--- config.mk ---
export PLATFORM = asap7
export DESIGN_NAME = exec_dispatch
export DESIGN_NICKNAME = d
export VERILOG_FILES = /design/src/rtl/exec_dispatch.sv
export SDC_FILE = /design/constraint.sdc
export NUM_CORES = 1
export LEC_CHECK = 0
export ABC_AREA = 1
export BUFFER_PORTS_ARGS = -buffer_cell BUFx2_ASAP7_75t_R
export CAP_MARGIN = 20
export CORE_ASPECT_RATIO = 1.75
export CORE_UTILIZATION = 51
export CORNER = TC
export DETAILED_ROUTE_END_ITERATION = 8
export GPL_TIMING_DRIVEN = 0
export PLACE_DENSITY_LB_ADDON = 0.2
export SYNTH_ARGS = -nofsm -noshare
export SYNTH_HDL_FRONTEND = slang
export SYNTH_SLANG_ARGS = --single-unit
--- constraint.sdc ---
# times in ps, capacitances in fF
create_clock -name iCLK -period 440 [get_ports iCLK]
set_input_delay 66 -clock iCLK [delete_from_list [all_inputs] [get_ports iCLK]]
set_output_delay 66 -clock iCLK [all_outputs]
set_load 1 [all_outputs]
--- src/rtl/exec_dispatch.sv ---
// Execute dispatch: decodes one RV32 instruction, issues latched operands to one of NUM_FU
// variable-latency functional units and holds the result for writeback.
module exec_dispatch #(
  parameter int unsigned XLEN    = 32,
  parameter int unsigned NUM_FU  = 3,
  parameter int unsigned TIMEOUT = 64
) (
  input  logic                   iCLK,
  input  logic                   iRST,
  input  logic                   iFLUSH,
  input  logic                   iVALID,
  output logic                   oREADY,
  input  logic [31:0]            iIR,
  output logic [4:0]             oRS1,
  output logic [4:0]             oRS2,
  input  logic [XLEN-1:0]        iRS1_DATA,
  input  logic [XLEN-1:0]        iRS2_DATA,
  output logic [NUM_FU-1:0]      oFU_VALID,
  output logic [XLEN-1:0]        oFU_IN1,
  output logic [XLEN-1:0]        oFU_IN2,
  output logic [3:0]             oFU_OP,
  input  logic [NUM_FU-1:0]      iFU_DONE,
  input  logic [NUM_FU*XLEN-1:0] iFU_RESULT,
  output logic                   oWB_VALID,
  input  logic                   iWB_READY,
  output logic [4:0]             oWB_RD,
  output logic                   oWB_WE,
  output logic [XLEN-1:0]        oWB_DATA,
  output logic                   oILLEGAL,
  output logic                   oTIMEOUT
);

  localparam int unsigned SelW = $clog2(NUM_FU);
  localparam int unsigned CntW = $clog2(TIMEOUT + 1);
  localparam logic [CntW-1:0] CntLast = CntW'(TIMEOUT - 1);

  typedef enum logic [1:0] {StIdle, StIssue, StWait, StHold} stateT;

  stateT             stateQ, stateD;
  logic [XLEN-1:0]   in1Q, in1D, in2Q, in2D, resultQ, resultD;
  logic [3:0]        opQ, opD;
  logic [4:0]        rdQ, rdD;
  logic [SelW-1:0]   selQ, selD;
  logic              weQ, weD, illegalQ, illegalD, timeoutQ, timeoutD;
  logic [CntW-1:0]   cntQ, cntD;

  logic [6:0]        opcode, funct7;
  logic [2:0]        funct3;
  logic [3:0]        custIdx;
  logic              decLegal, useRs1, useRs2, wrRd, opHi, decWe;
  logic [SelW-1:0]   decSel;
  logic              fuDone;
  logic [XLEN-1:0]   fuRes;
  logic              issueNow;

  assign opcode  = iIR[6:0];
  assign funct3  = iIR[14:12];
  assign funct7  = iIR[31:25];
  assign custIdx = {1'b0, funct3} + 4'd3;

  always_comb begin
    decLegal = 1'b0;
    decSel   = '0;
    useRs1   = 1'b0;
    useRs2   = 1'b0;
    wrRd     = 1'b0;
    opHi     = 1'b0;
    case (opcode)
      7'b0110011: begin
        if (funct7 == 7'h00 || funct7 == 7'h20) begin
          decLegal = 1'b1;
          useRs1   = 1'b1;
          useRs2   = 1'b1;
          wrRd     = 1'b1;
          opHi     = iIR[30];
        end else if (funct7 == 7'h01) begin
          decLegal = 1'b1;
          decSel   = SelW'(1);
          useRs1   = 1'b1;
          useRs2   = 1'b1;
          wrRd     = 1'b1;
        end
      end
      7'b0010011, 7'b0000011, 7'b1100111: begin
        decLegal = 1'b1;
        useRs1   = 1'b1;
        wrRd     = 1'b1;
        opHi     = (funct3 == 3'b101) & iIR[30];
      end
      7'b0100011: begin
        decLegal = 1'b1;
        useRs1   = 1'b1;
        useRs2   = 1'b1;
      end
      7'b1100011: begin
        decLegal = 1'b1;
        decSel   = SelW'(2);
        useRs1   = 1'b1;
        useRs2   = 1'b1;
      end
      7'b0110111, 7'b0010111, 7'b1101111: begin
        decLegal = 1'b1;
        wrRd     = 1'b1;
      end
      7'b0001011: begin
        useRs2 = 1'b1;
        if (32'(custIdx) < NUM_FU) begin
          decLegal = 1'b1;
          decSel   = SelW'(custIdx);
          wrRd     = 1'b1;
        end
      end
      default: ;
    endcase
  end

  assign decWe = decLegal & wrRd & (iIR[11:7] != 5'd0);
  assign oRS1  = (useRs1 && !iRST) ? iIR[19:15] : 5'd0;
  assign oRS2  = (useRs2 && !iRST) ? iIR[24:20] : 5'd0;

  // Only the selected FU's strobe and result slice are ever observed.
  always_comb begin
    fuDone = 1'b0;
    fuRes  = '0;
    for (int k = 0; k < NUM_FU; k++) begin
      if (selQ == SelW'(k)) begin
        fuDone = iFU_DONE[k];
        fuRes  = iFU_RESULT[k*XLEN +: XLEN];
      end
    end
  end

  always_comb begin
    stateD   = stateQ;
    in1D     = in1Q;
    in2D     = in2Q;
    opD      = opQ;
    rdD      = rdQ;
    selD     = selQ;
    weD      = weQ;
    resultD  = resultQ;
    illegalD = illegalQ;
    timeoutD = timeoutQ;
    cntD     = cntQ;
    if (iFLUSH) begin
      stateD   = StIdle;
      resultD  = '0;
      weD      = 1'b0;
      illegalD = 1'b0;
      timeoutD = 1'b0;
    end else begin
      case (stateQ)
        StIdle: begin
          if (iVALID) begin
            in1D     = iRS1_DATA;
            in2D     = iRS2_DATA;
            opD      = {opHi, funct3};
            rdD      = iIR[11:7];
            selD     = decSel;
            weD      = decWe;
            resultD  = '0;
            illegalD = ~decLegal;
            timeoutD = 1'b0;
            stateD   = decLegal ? StIssue : StHold;
          end
        end
        StIssue: begin
          cntD = '0;
          if (fuDone) begin
            resultD = fuRes;
            stateD  = StHold;
          end else begin
            stateD = StWait;
          end
        end
        StWait: begin
          if (fuDone) begin
            resultD = fuRes;
            stateD  = StHold;
          end else if (cntQ == CntLast) begin
            timeoutD = 1'b1;
            weD      = 1'b0;
            resultD  = '0;
            stateD   = StHold;
          end else begin
            cntD = cntQ + 1'b1;
          end
        end
        StHold: begin
          if (iWB_READY) stateD = StIdle;
        end
        default: stateD = StIdle;
      endcase
    end
  end

  always_ff @(posedge iCLK) begin
    if (iRST) begin
      stateQ   <= StIdle;
      in1Q     <= '0;
      in2Q     <= '0;
      opQ      <= '0;
      rdQ      <= '0;
      selQ     <= '0;
      weQ      <= 1'b0;
      resultQ  <= '0;
      illegalQ <= 1'b0;
      timeoutQ <= 1'b0;
      cntQ     <= '0;
    end else begin
      stateQ   <= stateD;
      in1Q     <= in1D;
      in2Q     <= in2D;
      opQ      <= opD;
      rdQ      <= rdD;
      selQ     <= selD;
      weQ      <= weD;
      resultQ  <= resultD;
      illegalQ <= illegalD;
      timeoutQ <= timeoutD;
      cntQ     <= cntD;
    end
  end

  // Outputs are forced low while reset is asserted, even before the registers clear.
  assign issueNow = (stateQ == StIssue) && !iFLUSH && !iRST;

  always_comb begin
    oFU_VALID = '0;
    for (int k = 0; k < NUM_FU; k++) begin
      oFU_VALID[k] = issueNow && (selQ == SelW'(k));
    end
  end

  assign oREADY    = (stateQ == StIdle) && !iRST;
  assign oWB_VALID = (stateQ == StHold) && !iRST && !iFLUSH;
  assign oFU_IN1   = iRST ? '0 : in1Q;
  assign oFU_IN2   = iRST ? '0 : in2Q;
  assign oFU_OP    = iRST ? '0 : opQ;
  assign oWB_RD    = iRST ? '0 : rdQ;
  assign oWB_WE    = iRST ? 1'b0 : weQ;
  assign oWB_DATA  = iRST ? '0 : resultQ;
  assign oILLEGAL  = iRST ? 1'b0 : illegalQ;
  assign oTIMEOUT  = iRST ? 1'b0 : timeoutQ;

endmodule

# Word level (Yosys, flattened, before mapping)
# Index checks and enable logic that the tools add are counted.
# Widths: inputs -> output; s select.
[word_totals] register_bits=119 inputBits=200 out_inout_bits=123
[op_classes] n_addsub=2 magnitude_cmp=1 n_eq_ne=26 mux=52 bitwise_logic=5 n_reduce_logical=32
[op_table] cell="$mux 32" n=10
[op_table] cell="$pmux 32 s3" n=1
[op_table] cell="$eq 7x6->1 const B" n=5
[op_table] cell="$eq 7x7->1 const B" n=3
[op_table] cell="$mux 1" n=19
[op_table] cell="$mux 5" n=3
[op_table] cell="$eq 7x5->1 const B" n=2
[op_table] cell="$mux 7" n=2
[op_table] cell="$pmux 7 s2" n=1
[op_table] cell="$mux 2" n=6
[op_table] cell="$ne 2x2->1 const B" n=6
[op_table] cell="$reduce_and 4->1" n=3
[op_table] cell="$logic_and 1x1->1" n=10
[op_table] cell="$pmux 1 s2" n=5
[op_table] cell="$pmux 2 s4" n=1
[op_table] cell="$reduce_or 8->1" n=1
[op_table] cell="$add 7x1->7 const B" n=1
[op_table] cell="$eq 7x1->1 const B" n=1
[op_table] cell="$eq 7x2->1 const B" n=1
[op_table] cell="$eq 7x4->1 const B" n=1
[op_table] cell="$logic_not 7->1" n=1
[op_table] cell="$eq 2x2->1 const B" n=3
[op_table] cell="$pmux 1 s3" n=2
[op_table] cell="$pmux 2 s3" n=1
[op_table] cell="other kinds (20)" n=29

# Depth between registers and ports, before layout
# Gate-level depths: netlist of the first run.
[depth] ltp_word=8 ltp_mapped=10 ltp_nobuf=9

# Least setup slack after synthesis of the first run
# Ideal clock, no wire load.
[synth_timing] kind="register to register" startpoint="register stateQ[0]" endpoint="register resultQ[31]" setup_time_ps=20.5 t_arrival_ps=307.1 setup_slack_ps=112.4 stages_incl_launch_ff=11 synth_period_minus_slack_ps=327.6 cell_sequence="DFFHQNx1 -> INVx2 -> NOR2x2 -> INVx2 -> AOI21x1 -> AOI21x1 -> NAND2x2 -> BUFx6f -> BUFx12f -> AND2x4 -> NOR2x2"
[synth_between] elab_chain_cells=3 word_cells_on_any_way=9
[synth_lines] element="from (decl)" line="39" rtl="stateT stateQ, stateD;"
[synth_lines] element="from (signal assigned)" line="199" rtl="stateQ <= StIdle;"
[synth_lines] element="from (signal assigned)" line="211" rtl="stateQ <= stateD;"
[synth_lines] element="$eq 2x2->1 (tied with other cells)" line="152" rtl="case (stateQ)"
[synth_lines] element="$ne 3x3->1 (no line) (tied with other cells)"
[synth_lines] element="$reduce_and 4->1 (no line)"
[synth_lines] element="to (signal assigned)" line="218" rtl="resultQ <= resultD;"
[synth_lines] element="to (decl)" line="40" rtl="logic [XLEN-1:0] in1Q, in1D, in2Q, in2D, resultQ, resultD;"
# Parallel ways exist; a longest one is shown, timed or not.
# A chain may end at the register's enable or synchronous reset.

# Final worst setup path of the first run
[layout_timing] startpoint="input port iIR[5]" endpoint="output port oRS1[3]"
[layout_between] elab_chain_cells=5 word_cells_on_any_way=10
[layout_lines] element="from (decl)" line="13" rtl="input logic [31:0] iIR,"
[layout_lines] element="$eq 7x7->1 (tied with other cells)" line="68" rtl="case (opcode)"
[layout_lines] element="$reduce_or 5->1 (no line)"
[layout_lines] element="$pmux 1 s2 *" line="68"
[layout_lines] element="$logic_and 1x1->1 *" line="118" rtl="assign oRS1 = (useRs1 && !iRST) ? iIR[19:15] : 5'd0;"
[layout_lines] element="$mux 5 *" line="118"
[layout_lines] element="to (decl)" line="14" rtl="output logic [4:0] oRS1,"
# Every way passes the cells marked *; elsewhere a longest branch is shown, timed or not.

==> summary.txt, run 1 <==
Logic synthesis
  • Post-synthesis cell area: 104 µm²
  • Post-synthesis area per instance: 0.119 µm²
  • Count of unique library cells instantiated by Yosys: 29
  • Warning count from the yosys run: 1
  • Synth Register Bits: 119
  • Share of the yosys chip area belonging to registers: 33.3%
  • Post-synth net total: 1075
  • Gate count of the mapped netlist: 875

Floorplan
  • Initial Utilization: a little over half
  • Width of the die: 12.8 µm
  • Number of standard-cell rows in the floorplan: 69
  • Core area: 200 µm²
  • I/O pins: 323
  • Die height: 20.9 µm
  • Total die area: 268 µm²

Drt
  • Via Count: around 9000
  • DR DRC count: 0
  • Count of nets left with antenna violations after detail routing: 0
  • Final wirelength: 2910 µm
  • Wire length on M3: 1460 µm
  • Number of vias per cell after detailed routing: 6.66
  • M2 wire length: between 800 and 900 µm
  • M4 layer wire length in the routed design: 383 µm
  • Routed wirelength normalized by instance count: 2.13 µm
  • Iter 0 DRT Violations: 109
  • Router iterations before antenna repair: 4

Setup path
  • Arr. time, crit path: 323 ps
  • Worst setup path startpoint: iIR[5]
  • Element type at the critical path start: input pin
  • Startpoint of the worst-slack reg-to-reg timing path: stateQ[0]
  • Endpoint kind of the worst setup timing path: output pin
  • Number of cells traversed by the worst register-to-register path: 10
  • Capture instance of the worst register-to-register path: resultQ[31]
  • Max FO, Critical Path: 5
  • Req. time, crit path: 374 ps
  • Critical path class: input pin to output pin
  • Internal reg-to-reg setup slack: 76 ps

Power
  • Cell Pwr Density: 7170 nW/µm²
  • IR drop worst, VDD: 2.97 mV
  • Leak Pwr: 0.127 µW

Place
  • Last weighted congestion value of the routability-driven placer: between 0.5 and 0.6
  • Placed Instances: 1334
  • IO Port Bufs: roughly 320
  • Final HPWL from detailed placement: between 2000 and 2500 µm

Worst hold path
  • Instance count along the most critical hold path: 2
  • Hold Path End: in2Q[28]
  • Startpoint of the tightest hold check path: iRS2_DATA[28]
  • Worst min-delay path category: input pin to flop

STA
  • Setup Viol. Count Final: 0
  • Pin slew with the least headroom to its limit: 116 ps
  • Final Max Tran Viols: 0
  • Setup TNS: 0 ps
  • Clock Skews: between 4 and 5 ps
  • Period utilisation layout: 88.5%
  • Unrepaired setup endpoints after global routing: no
  • Slew HR: a little under two thirds
  • Final hold violation count: 0
  • Min cycle time layout: 389 ps
  • Maximum operating frequency: 2570 MHz

CTS
  • H-tree levels: 4
  • Cells resized by post-CTS repair: 0
  • Later-pin clock latency in the skew report: 82 ps
  • Buffer depth of the longest clock path: 2
  • Hold buffer count at cts: 0
  • Clock root buffer: BUFx4
  • CTS clock-pin slew for the worst setup and hold paths: 15 ps
  • CTS tree: built
  • Number of CTS-inserted buffers: 17
  • Number of clock sinks seen by CTS: 119
  • Setup Fix Bufs, Post-CTS: 0

Cells and area
  • Fraction of final layout cells with drive strength greater than 1: 47.1%
  • Antenna diode count: 0
  • Nets@finish: 1415
  • Non-filler instance count after layout: 1364
  • Area growth from synthesis to layout: 31.3%

Global routing
  • Via count of the first global-routing pass: slightly above 9000
  • Global-route total usage across every layer: about 13%
  • Remaining global-route overflow: 0
  • First-pass GRT wire length: 4420 µm
  • Pin count of the biggest net entering global routing: 17

Flow run
  • Number of max-capacitance violations reported: 0

Outcome
  • Result of the run: finished, final reports clean
flip-flops by register name, summed over array words and instances, names as in the netlist:
signal,cells
cntQ,7
illegalQ,1
in1Q,32
in2Q,32
opQ,4
rdQ,5
resultQ,32
selQ,2
stateQ,2
timeoutQ,1
weQ,1
where the power goes:
group | total (µW) | switching (µW) | internal (µW)
Clock | 365 | 133 | 232
Sequential | 369 | 12.2 | 356
Combinational | 248 | 121 | 127
Total | 983 | 267 | 716
metrics by stage:
stage          hold WS (ps)  worst slack, ps  cell area [µm²]  utilization [%]  total power (µW)
2_1_floorplan          60.6              112              104                -               558
5_1_grt               0.751             35.8              137             68.5              1010
6_report               5.97             50.6              137             68.5               983
4_1_cts                3.81             49.4              137             68.5               985
3_3_place_gp           62.8             53.6              132             65.8               624
3_5_place_dp           62.9             49.8              132             65.8               626
cell usage after synthesis:
library cell	n	area (µm²)
AND2x2	62	5.42
AND2x4	1	0.146
AND3x1	105	9.19
AND4x1	1	0.102
AND5x1	5	0.583
AO21x1	89	7.79
AOI211x1	2	0.350
AOI21x1	25	2.92
BUFx12f	3	0.787
BUFx2	67	4.88
BUFx3	1	0.0875
BUFx6f	1	0.146
DFFHQNx1	119	34.7
INVx1	32	1.40
INVx2	4	0.233
NAND2x1	16	1.40
NAND2x2	2	0.292
NAND3x1	11	1.76
NOR2x1	163	14.3
NOR2x2	4	0.583
NOR3x1	8	1.28
OA211x2	1	0.117
OA21x2	77	7.86
OAI21x1	37	4.32
OR3x1	33	2.89
OR4x1	1	0.102
OR5x1	1	0.117
XNOR2x2	2	0.321
XOR2x2	2	0.321
worst max-delay path, stage by stage:
cell     delay, ps
BUFx2           15
INVx1           20
NOR2x1          24
NAND2x1         26
NOR3x1          18
NOR2x1          26
INVx1           21
AO21x1          28
OAI21x1         33
NOR2x1          18
BUFx2           23
metal layers:
| layer | global-route usage (%) | up-vias |
|---|---|---|
| M1 | - | 3619 |
| M2 | 22.0 | 4619 |
| M3 | 28.1 | 637 |
| M4 | 6.53 | 201 |
| M5 | 6.12 | 2 |
| M6 | 0 | 0 |
| M7 | 0 | - |
area by class of cell:
| class | count | area [µm²] |
|---|---|---|
| fill | 1186 | 63.1 |
| inverter | 36 | 1.63 |
| timing repair buffer | 321 | 23.4 |
| tap | 138 | 4.02 |
| multi-input combinational | 648 | 62.1 |
| clock buffer | 26 | 4.96 |
| sequential | 119 | 34.7 |
| clock inverter | 4 | 0.321 |
| buffer | 72 | 5.90 |
cells in the final DEF, fill, tap and decap left out, types with 2 or more instances in the layout:
cell and count:
AO21x1 89, DFFHQNx1 119, NOR3x1 8, NAND3x1 11
BUFx12f 3, INVx2 4, BUFx4f 4, INVx3 3
OAI21x1 37, NOR2x2 4, AND5x1 5, AOI21x1 25
AND3x1 105, OA21x2 77, INVx1 32, OR3x1 33
BUFx2 389, AOI211x1 2, XNOR2x2 2, NAND2x1 16
XOR2x2 2, AND2x2 62, NOR2x1 163, BUFx10 19
NAND2x2 2
how the worst max path moves through the flow:
stage                        to  slack [ps]
floorplan           resultQ[31]         112
global placement        oRS1[0]          54
detailed placement      oRS1[3]          50
CTS                     oRS1[3]          49
global route            oRS1[0]          36
finish                  oRS1[3]          51
cell families after synthesis:
group	share of synthesized area [%]
AND/OR/NAND/NOR	36.5
XOR/XNOR	0.615
buffers and inverters	7.22
flip-flops	33.3
AO/OA/AOI/OAI	22.4
(Power assumes the default switching activity.)
==> run 2, diff against run 1 <==
--- a/config.mk
+++ b/config.mk
@@ -8,12 +8,13 @@
 export ABC_AREA = 1
 export BUFFER_PORTS_ARGS = -buffer_cell BUFx2_ASAP7_75t_R
 export CAP_MARGIN = 20
-export CORE_ASPECT_RATIO = 1.75
+export CORE_ASPECT_RATIO = 0.7
 export CORE_UTILIZATION = 51
 export CORNER = TC
 export DETAILED_ROUTE_END_ITERATION = 8
 export GPL_TIMING_DRIVEN = 0
 export PLACE_DENSITY_LB_ADDON = 0.2
+export SLEW_MARGIN = 20
 export SYNTH_ARGS = -nofsm -noshare
 export SYNTH_HDL_FRONTEND = slang
 export SYNTH_SLANG_ARGS = --single-unit
==> summary.txt, run 2 (synthesis results as in run 1) <==
STA
  • Hold_ws: between 3 and 4 ps
  • Final Max Tran Viols: 0
  • Setup TNS: 0 ps
  • Slew HR: between 60 and 70%
  • Clock Skews: 6.26 ps
  • Pin slew with the least headroom to its limit: 112 ps
  • Unrepaired setup endpoints after global routing: no
  • Maximum operating frequency: 2570 MHz
  • Min cycle time layout: slightly below 400 ps
  • Period utilisation layout: 88.5%
  • Setup Viol. Count Final: 0
  • Final hold violation count: 0

Drt
  • Final wirelength: 2840 µm
  • Number of vias per cell after detailed routing: 7.05
  • Iter 0 DRT Violations: slightly below 200
  • Via Count: 9406
  • Router iterations before antenna repair: 3
  • DR DRC count: 0
  • Wire length on M3: 1180 µm
  • Count of nets left with antenna violations after detail routing: 0
  • Routed wirelength normalized by instance count: 2.13 µm
  • M2 wire length: 1070 µm
  • M4 layer wire length in the routed design: 398 µm

Outcome
  • Result of the run: finished, final reports clean

CTS
  • CTS clock-pin slew for the worst setup and hold paths: 16 ps
  • Later-pin clock latency in the skew report: 85 ps
  • H-tree levels: 4
  • Clock root buffer: BUFx4
  • CTS tree: built
  • Number of CTS-inserted buffers: 17
  • Number of clock sinks seen by CTS: 119
  • Buffer depth of the longest clock path: 2

Setup path
  • Req. time, crit path: 374 ps
  • Endpoint kind of the worst setup timing path: output pin
  • Slowest cell delay on critical path: approximately 34 ps
  • Cell repeated most along the worst path: NOR2x1
  • Number of buffer and inverter instances along the worst setup path: 4
  • Critical path class: input pin to output pin
  • Cell type group with the largest total delay on the critical path: simple AND/OR/NAND/NOR gates
  • Max FO, Critical Path: 5
  • Cells along the critical path: BUFx2 -> INVx1 -> NOR2x1 -> NAND2x1 -> NOR3x1 -> NOR2x1 -> INVx1 -> AO21x1 -> OAI21x1 -> NOR2x1 -> BUFx2
  • Arr. time, crit path: 324 ps
  • Slowest cell on the critical path: OAI21x1
  • Element type at the critical path start: input pin

Power
  • Cell Int Power: 730 µW
  • Switching power share of the total: 28.2%
  • Logic pwr share: about a quarter
  • Leak Pwr: 0.129 µW
  • Cell Pwr Density: about 7400 nW/µm²
  • Register share of total power: 36.2%
  • P_sw: 286 µW
  • IR drop worst, VDD: roughly 2.8 mV
  • Portion of total power attributed to the clock network: 39.1%

Worst hold path
  • Worst min-delay path category: input pin to flop

Floorplan
  • Total die area: 267 µm²
  • Die height: approximately 14 µm
  • I/O pins: 323
  • Width of the die: 19.1 µm
  • Core area: slightly above 200 µm²
  • Number of standard-cell rows in the floorplan: 44
  • Initial Utilization: 51.5%

Cells and area
  • Nets@finish: 1433
  • Regs by FF count: in1Q (32), in2Q (32), resultQ (32)
  • Commonest non-fill, non-tap cell in the layout: BUFx2
  • Antenna diode count: 0
  • Top library cells by usage in the layout, fill and taps aside: BUFx2 (407), NOR2x1 (163), DFFHQNx1 (119)
  • Fraction of final layout cells with drive strength greater than 1: 48.0%
  • Area growth from synthesis to layout: 32.1%

Place
  • Final HPWL from detailed placement: 2260 µm
  • Last weighted congestion value of the routability-driven placer: 0.595
  • IO Port Bufs: ~320

Global routing
  • First-pass GRT wire length: 4310 µm
  • Remaining global-route overflow: 0
  • Pin count of the biggest net entering global routing: 17
  • Global-route total usage across every layer: ~13%
  • Via count of the first global-routing pass: 8823

Flow run
  • Number of max-capacitance violations reported: 0
## run 2: final timing paths
kind            startpoint           to  slack, ps  cells past startpoint
min          iRS1_DATA[23]     in1Q[23]          3                      2
max reg2reg      stateQ[0]  resultQ[31]         70                     10
min reg2reg       timeoutQ     timeoutQ         65                      1
max                 iIR[5]      oRS1[4]         50                     11
## run 2: repair_timing
item,in CTS,in global routing
setup buffers,0,0
hold endpoints to repair,0,18
hold buffers,0,18
resized for setup,0,0
## run 2: worst register-to-register path, stage delays in order (launching register included)
cell and delay (ps):
DFFHQNx1 75, INVx2 33, NOR2x2 26, INVx2 25
AOI21x1 23, AOI21x1 61, NAND2x2 25, BUFx6f 31
BUFx12f 25, AND2x4 21, NOR2x2 9
## run 2: power by group through the flow
| stage | Clock, µW | Combinational, µW | Sequential, µW |
|---|---|---|---|
| 2_1_floorplan | 0 | 181 | 377 |
| 3_5_place_dp | 0 | 247 | 378 |
| 3_3_place_gp | 0 | 246 | 378 |
| 5_1_grt | 409 | 262 | 368 |
| 4_1_cts | 397 | 248 | 368 |
| 6_report | 397 | 251 | 368 |
## run 2: area by class of cell
cell class              instances  area [µm²]
plain buffers                  72        5.90
clock buffers                  22        4.87
clock inverters                10        1.33
fillers                      1179        64.9
inverters                      36        1.63
multi-input cells             648        62.1
flip-flops and latches        119        34.7
well taps                      88        2.57
repair buffers                339        24.7
## run 2: per-stage QoR
| stage | worst slack, ps | util (%) | cells | total power [µW] | instance area, µm² |
|---|---|---|---|---|---|
| 2_1_floorplan | 112 | - | 875 | 558 | 104 |
| 3_3_place_gp | 52.9 | 64.3 | 1284 | 623 | 130 |
| 6_report | 50.4 | 68.0 | 1334 | 1020 | 138 |
| 4_1_cts | 50.1 | 67.3 | 1316 | 1010 | 137 |
| 3_5_place_dp | 50.8 | 64.3 | 1284 | 625 | 130 |
| 5_1_grt | 35.7 | 68.0 | 1334 | 1040 | 138 |
## run 2: metal layers
metal | GRT usage, % | part of all wire (%) | vias to the layer above
M1 | - | - | 3657
M2 | 29.7 | 38 | 4770
M3 | 21.6 | 41 | 747
M4 | 6.26 | 14 | 228
M5 | 5.25 | 6.8 | 2
M6 | 0.0241 | 0 | 2
M7 | 0.173 | 0.14 | -
==> run 3, diff against run 2 <==
--- a/config.mk
+++ b/config.mk
@@ -8,8 +8,11 @@
 export ABC_AREA = 1
 export BUFFER_PORTS_ARGS = -buffer_cell BUFx2_ASAP7_75t_R
 export CAP_MARGIN = 20
+export CELL_PAD_IN_SITES_DETAIL_PLACEMENT = 1
+export CELL_PAD_IN_SITES_GLOBAL_PLACEMENT = 2
 export CORE_ASPECT_RATIO = 0.7
-export CORE_UTILIZATION = 51
+export CORE_MARGIN = 1.2
+export CORE_UTILIZATION = 30
 export CORNER = TC
 export DETAILED_ROUTE_END_ITERATION = 8
 export GPL_TIMING_DRIVEN = 0
==> summary.txt, run 3 (synthesis results as in run 1) <==
Outcome
  • Result of the run: finished, final reports clean

STA
  • Pin slew with the least headroom to its limit: 110 ps
  • Maximum operating frequency: around 2500 MHz
  • Slew HR: 65.7%
  • Setup Viol. Count Final: 0
  • Setup TNS: 0 ps
  • Clock Skews: 5.99 ps
  • Final hold violation count: 0
  • Worst Setup Slack, final: 39.1 ps
  • Unrepaired setup endpoints after global routing: no
  • Min cycle time layout: 401 ps
  • Final Max Tran Viols: 0
  • Period utilisation layout: 91.1%

Floorplan
  • Initial Utilization: roughly 30%
  • Die height: between 15 and 20 µm
  • I/O pins: between 300 and 400
  • Total die area: 445 µm²
  • Width of the die: between 20 and 25 µm
  • Core area: 342 µm²
  • Number of standard-cell rows in the floorplan: 57

Place
  • IO Port Bufs: about 320
  • Post-placement worst setup slack: 43.2 ps
  • Placed Instance Area: 131 µm²
  • Final HPWL from detailed placement: 2900 µm
  • Last weighted congestion value of the routability-driven placer: 0.568

Drt
  • Final wirelength: approximately 3500 µm
  • Iter 0 DRT Violations: about 140
  • Router iterations before antenna repair: 4
  • Via Count: 9245
  • M2 wire length: 1480 µm
  • DR DRC count: 0
  • Routed wirelength normalized by instance count: approximately 2.6 µm
  • M4 layer wire length in the routed design: between 200 and 300 µm
  • Count of nets left with antenna violations after detail routing: 0
  • Number of vias per cell after detailed routing: 6.89
  • Wire length on M3: 1420 µm

Setup path
  • Req. time, crit path: 374 ps
  • Endpoint kind of the worst setup timing path: output pin
  • Element type at the critical path start: input pin
  • Cells along the critical path: BUFx2 -> INVx1 -> NOR2x1 -> NAND2x1 -> NOR3x1 -> NOR2x1 -> INVx1 -> AO21x1 -> OAI21x1 -> NOR2x1 -> BUFx2
  • Critical path class: input pin to output pin
  • Cell repeated most along the worst path: NOR2x1
  • Slowest cell delay on critical path: ~36 ps
  • Arr. time, crit path: ~330 ps
  • Max FO, Critical Path: 5
  • Slowest cell on the critical path: OAI21x1

CTS
  • Number of clock sinks seen by CTS: between 100 and 150
  • Hold buffer count at cts: 0
  • Clock root buffer: BUFx8
  • CTS clock-pin slew for the worst setup and hold paths: between 10 and 15 ps
  • Later-pin clock latency in the skew report: roughly 78 ps
  • Cells resized by post-CTS repair: 0
  • H-tree levels: 4
  • CTS tree: built
  • Number of CTS-inserted buffers: 17
  • Setup Fix Bufs, Post-CTS: 0
  • Buffer depth of the longest clock path: 2

Global routing
  • Remaining global-route overflow: 0
  • First-pass GRT wire length: 5160 µm
  • Via count of the first global-routing pass: 9051
  • Pin count of the biggest net entering global routing: 17
  • Global-route total usage across every layer: 9.51%

Cells and area
  • Fill cells: between 2000 and 2500
  • FF+latch area: between 30 and 40 µm²
  • Commonest non-fill, non-tap cell in the layout: BUFx2
  • Area of combinational cells with multiple inputs: 62.1 µm²
  • Regs by FF count: in1Q (32), in2Q (32), resultQ (32)
  • Top library cells by usage in the layout, fill and taps aside: BUFx2 (390), NOR2x1 (163), DFFHQNx1 (119)
  • Antenna diode count: 0
  • Layout Cell Area excl Fill: 139 µm²
  • Nets@finish: 1415
  • Area growth from synthesis to layout: 33.2%
  • Fraction of final layout cells with drive strength greater than 1: 47.2%

Power
  • IR drop worst, VDD: 3.36 mV
  • Leak Pwr: about 0.13 µW
  • Total Power Consumption: 1150 µW
  • Cell Pwr Density: ~8300 nW/µm²

Worst hold path
  • Worst min-delay path category: input pin to flop

Flow run
  • Number of max-capacitance violations reported: 0
run 3: cell count changes in the layout (fill, tap and decap cells not counted), moves of 2 or more:
| cell | before | now |
|---|---|---|
| BUFx10 | 16 | 5 |
| BUFx16f | 0 | 16 |
| BUFx2 | 407 | 390 |
| CKINVDCx5p33 | 2 | 0 |
| INVx3 | 5 | 2 |
run 3: critical path: cells and delay by family:
kind | cells | cell delay [ps]
AND/OR/NAND/NOR | 5 | 119
buffers and inverters | 4 | 81
AO/OA/AOI/OAI | 2 | 64
run 3: per-stage QoR:
stage / instances / util (%) / hold slack [ps]
global route: 1342 / 40.6 / 5.66
CTS: 1342 / 40.6 / 5.16
floorplan: 875 / - / 60.6
global placement: 1310 / 38.3 / 62.5
finish: 1342 / 40.6 / 10.9
detailed placement: 1310 / 38.3 / 62.5
run 3: layout make-up:
class,instances,area share (%)
sequential,119,25.0
buffer,72,4.25
clock buffer,27,5.37
timing repair buffer,321,16.8
clock inverter,5,0.346
tap,114,2.39
inverter,36,1.17
multi-input combinational,648,44.7
run 3: routing by layer:
metal | track usage, % | part of all wire, % | vias to the layer above
M2 | 21.5 | 42 | 4840
M4 | 4.06 | 7.4 | 287
M7 | 0 | 0 | -
M1 | - | - | 3621
M6 | 0 | 0 | 0
M5 | 6.01 | 10 | 0
M3 | 15.8 | 40 | 497
run 3: worst paths after layout:
path / slack [ps] / cells after the start / startpoint / end
setup / recovery: 39 / 11 / iIR[5] / oRS1[2]
hold / removal: 11 / 2 / iRS1_DATA[16] / in1Q[16]
setup reg to reg: 72 / 10 / stateQ[0] / resultQ[31]
hold reg to reg: 63 / 1 / timeoutQ / timeoutQ
run 3: where the power goes:
part	switching, µW	internal (µW)
sequential	11.9	358
combinational	124	127
clock	166	363
total	302	848
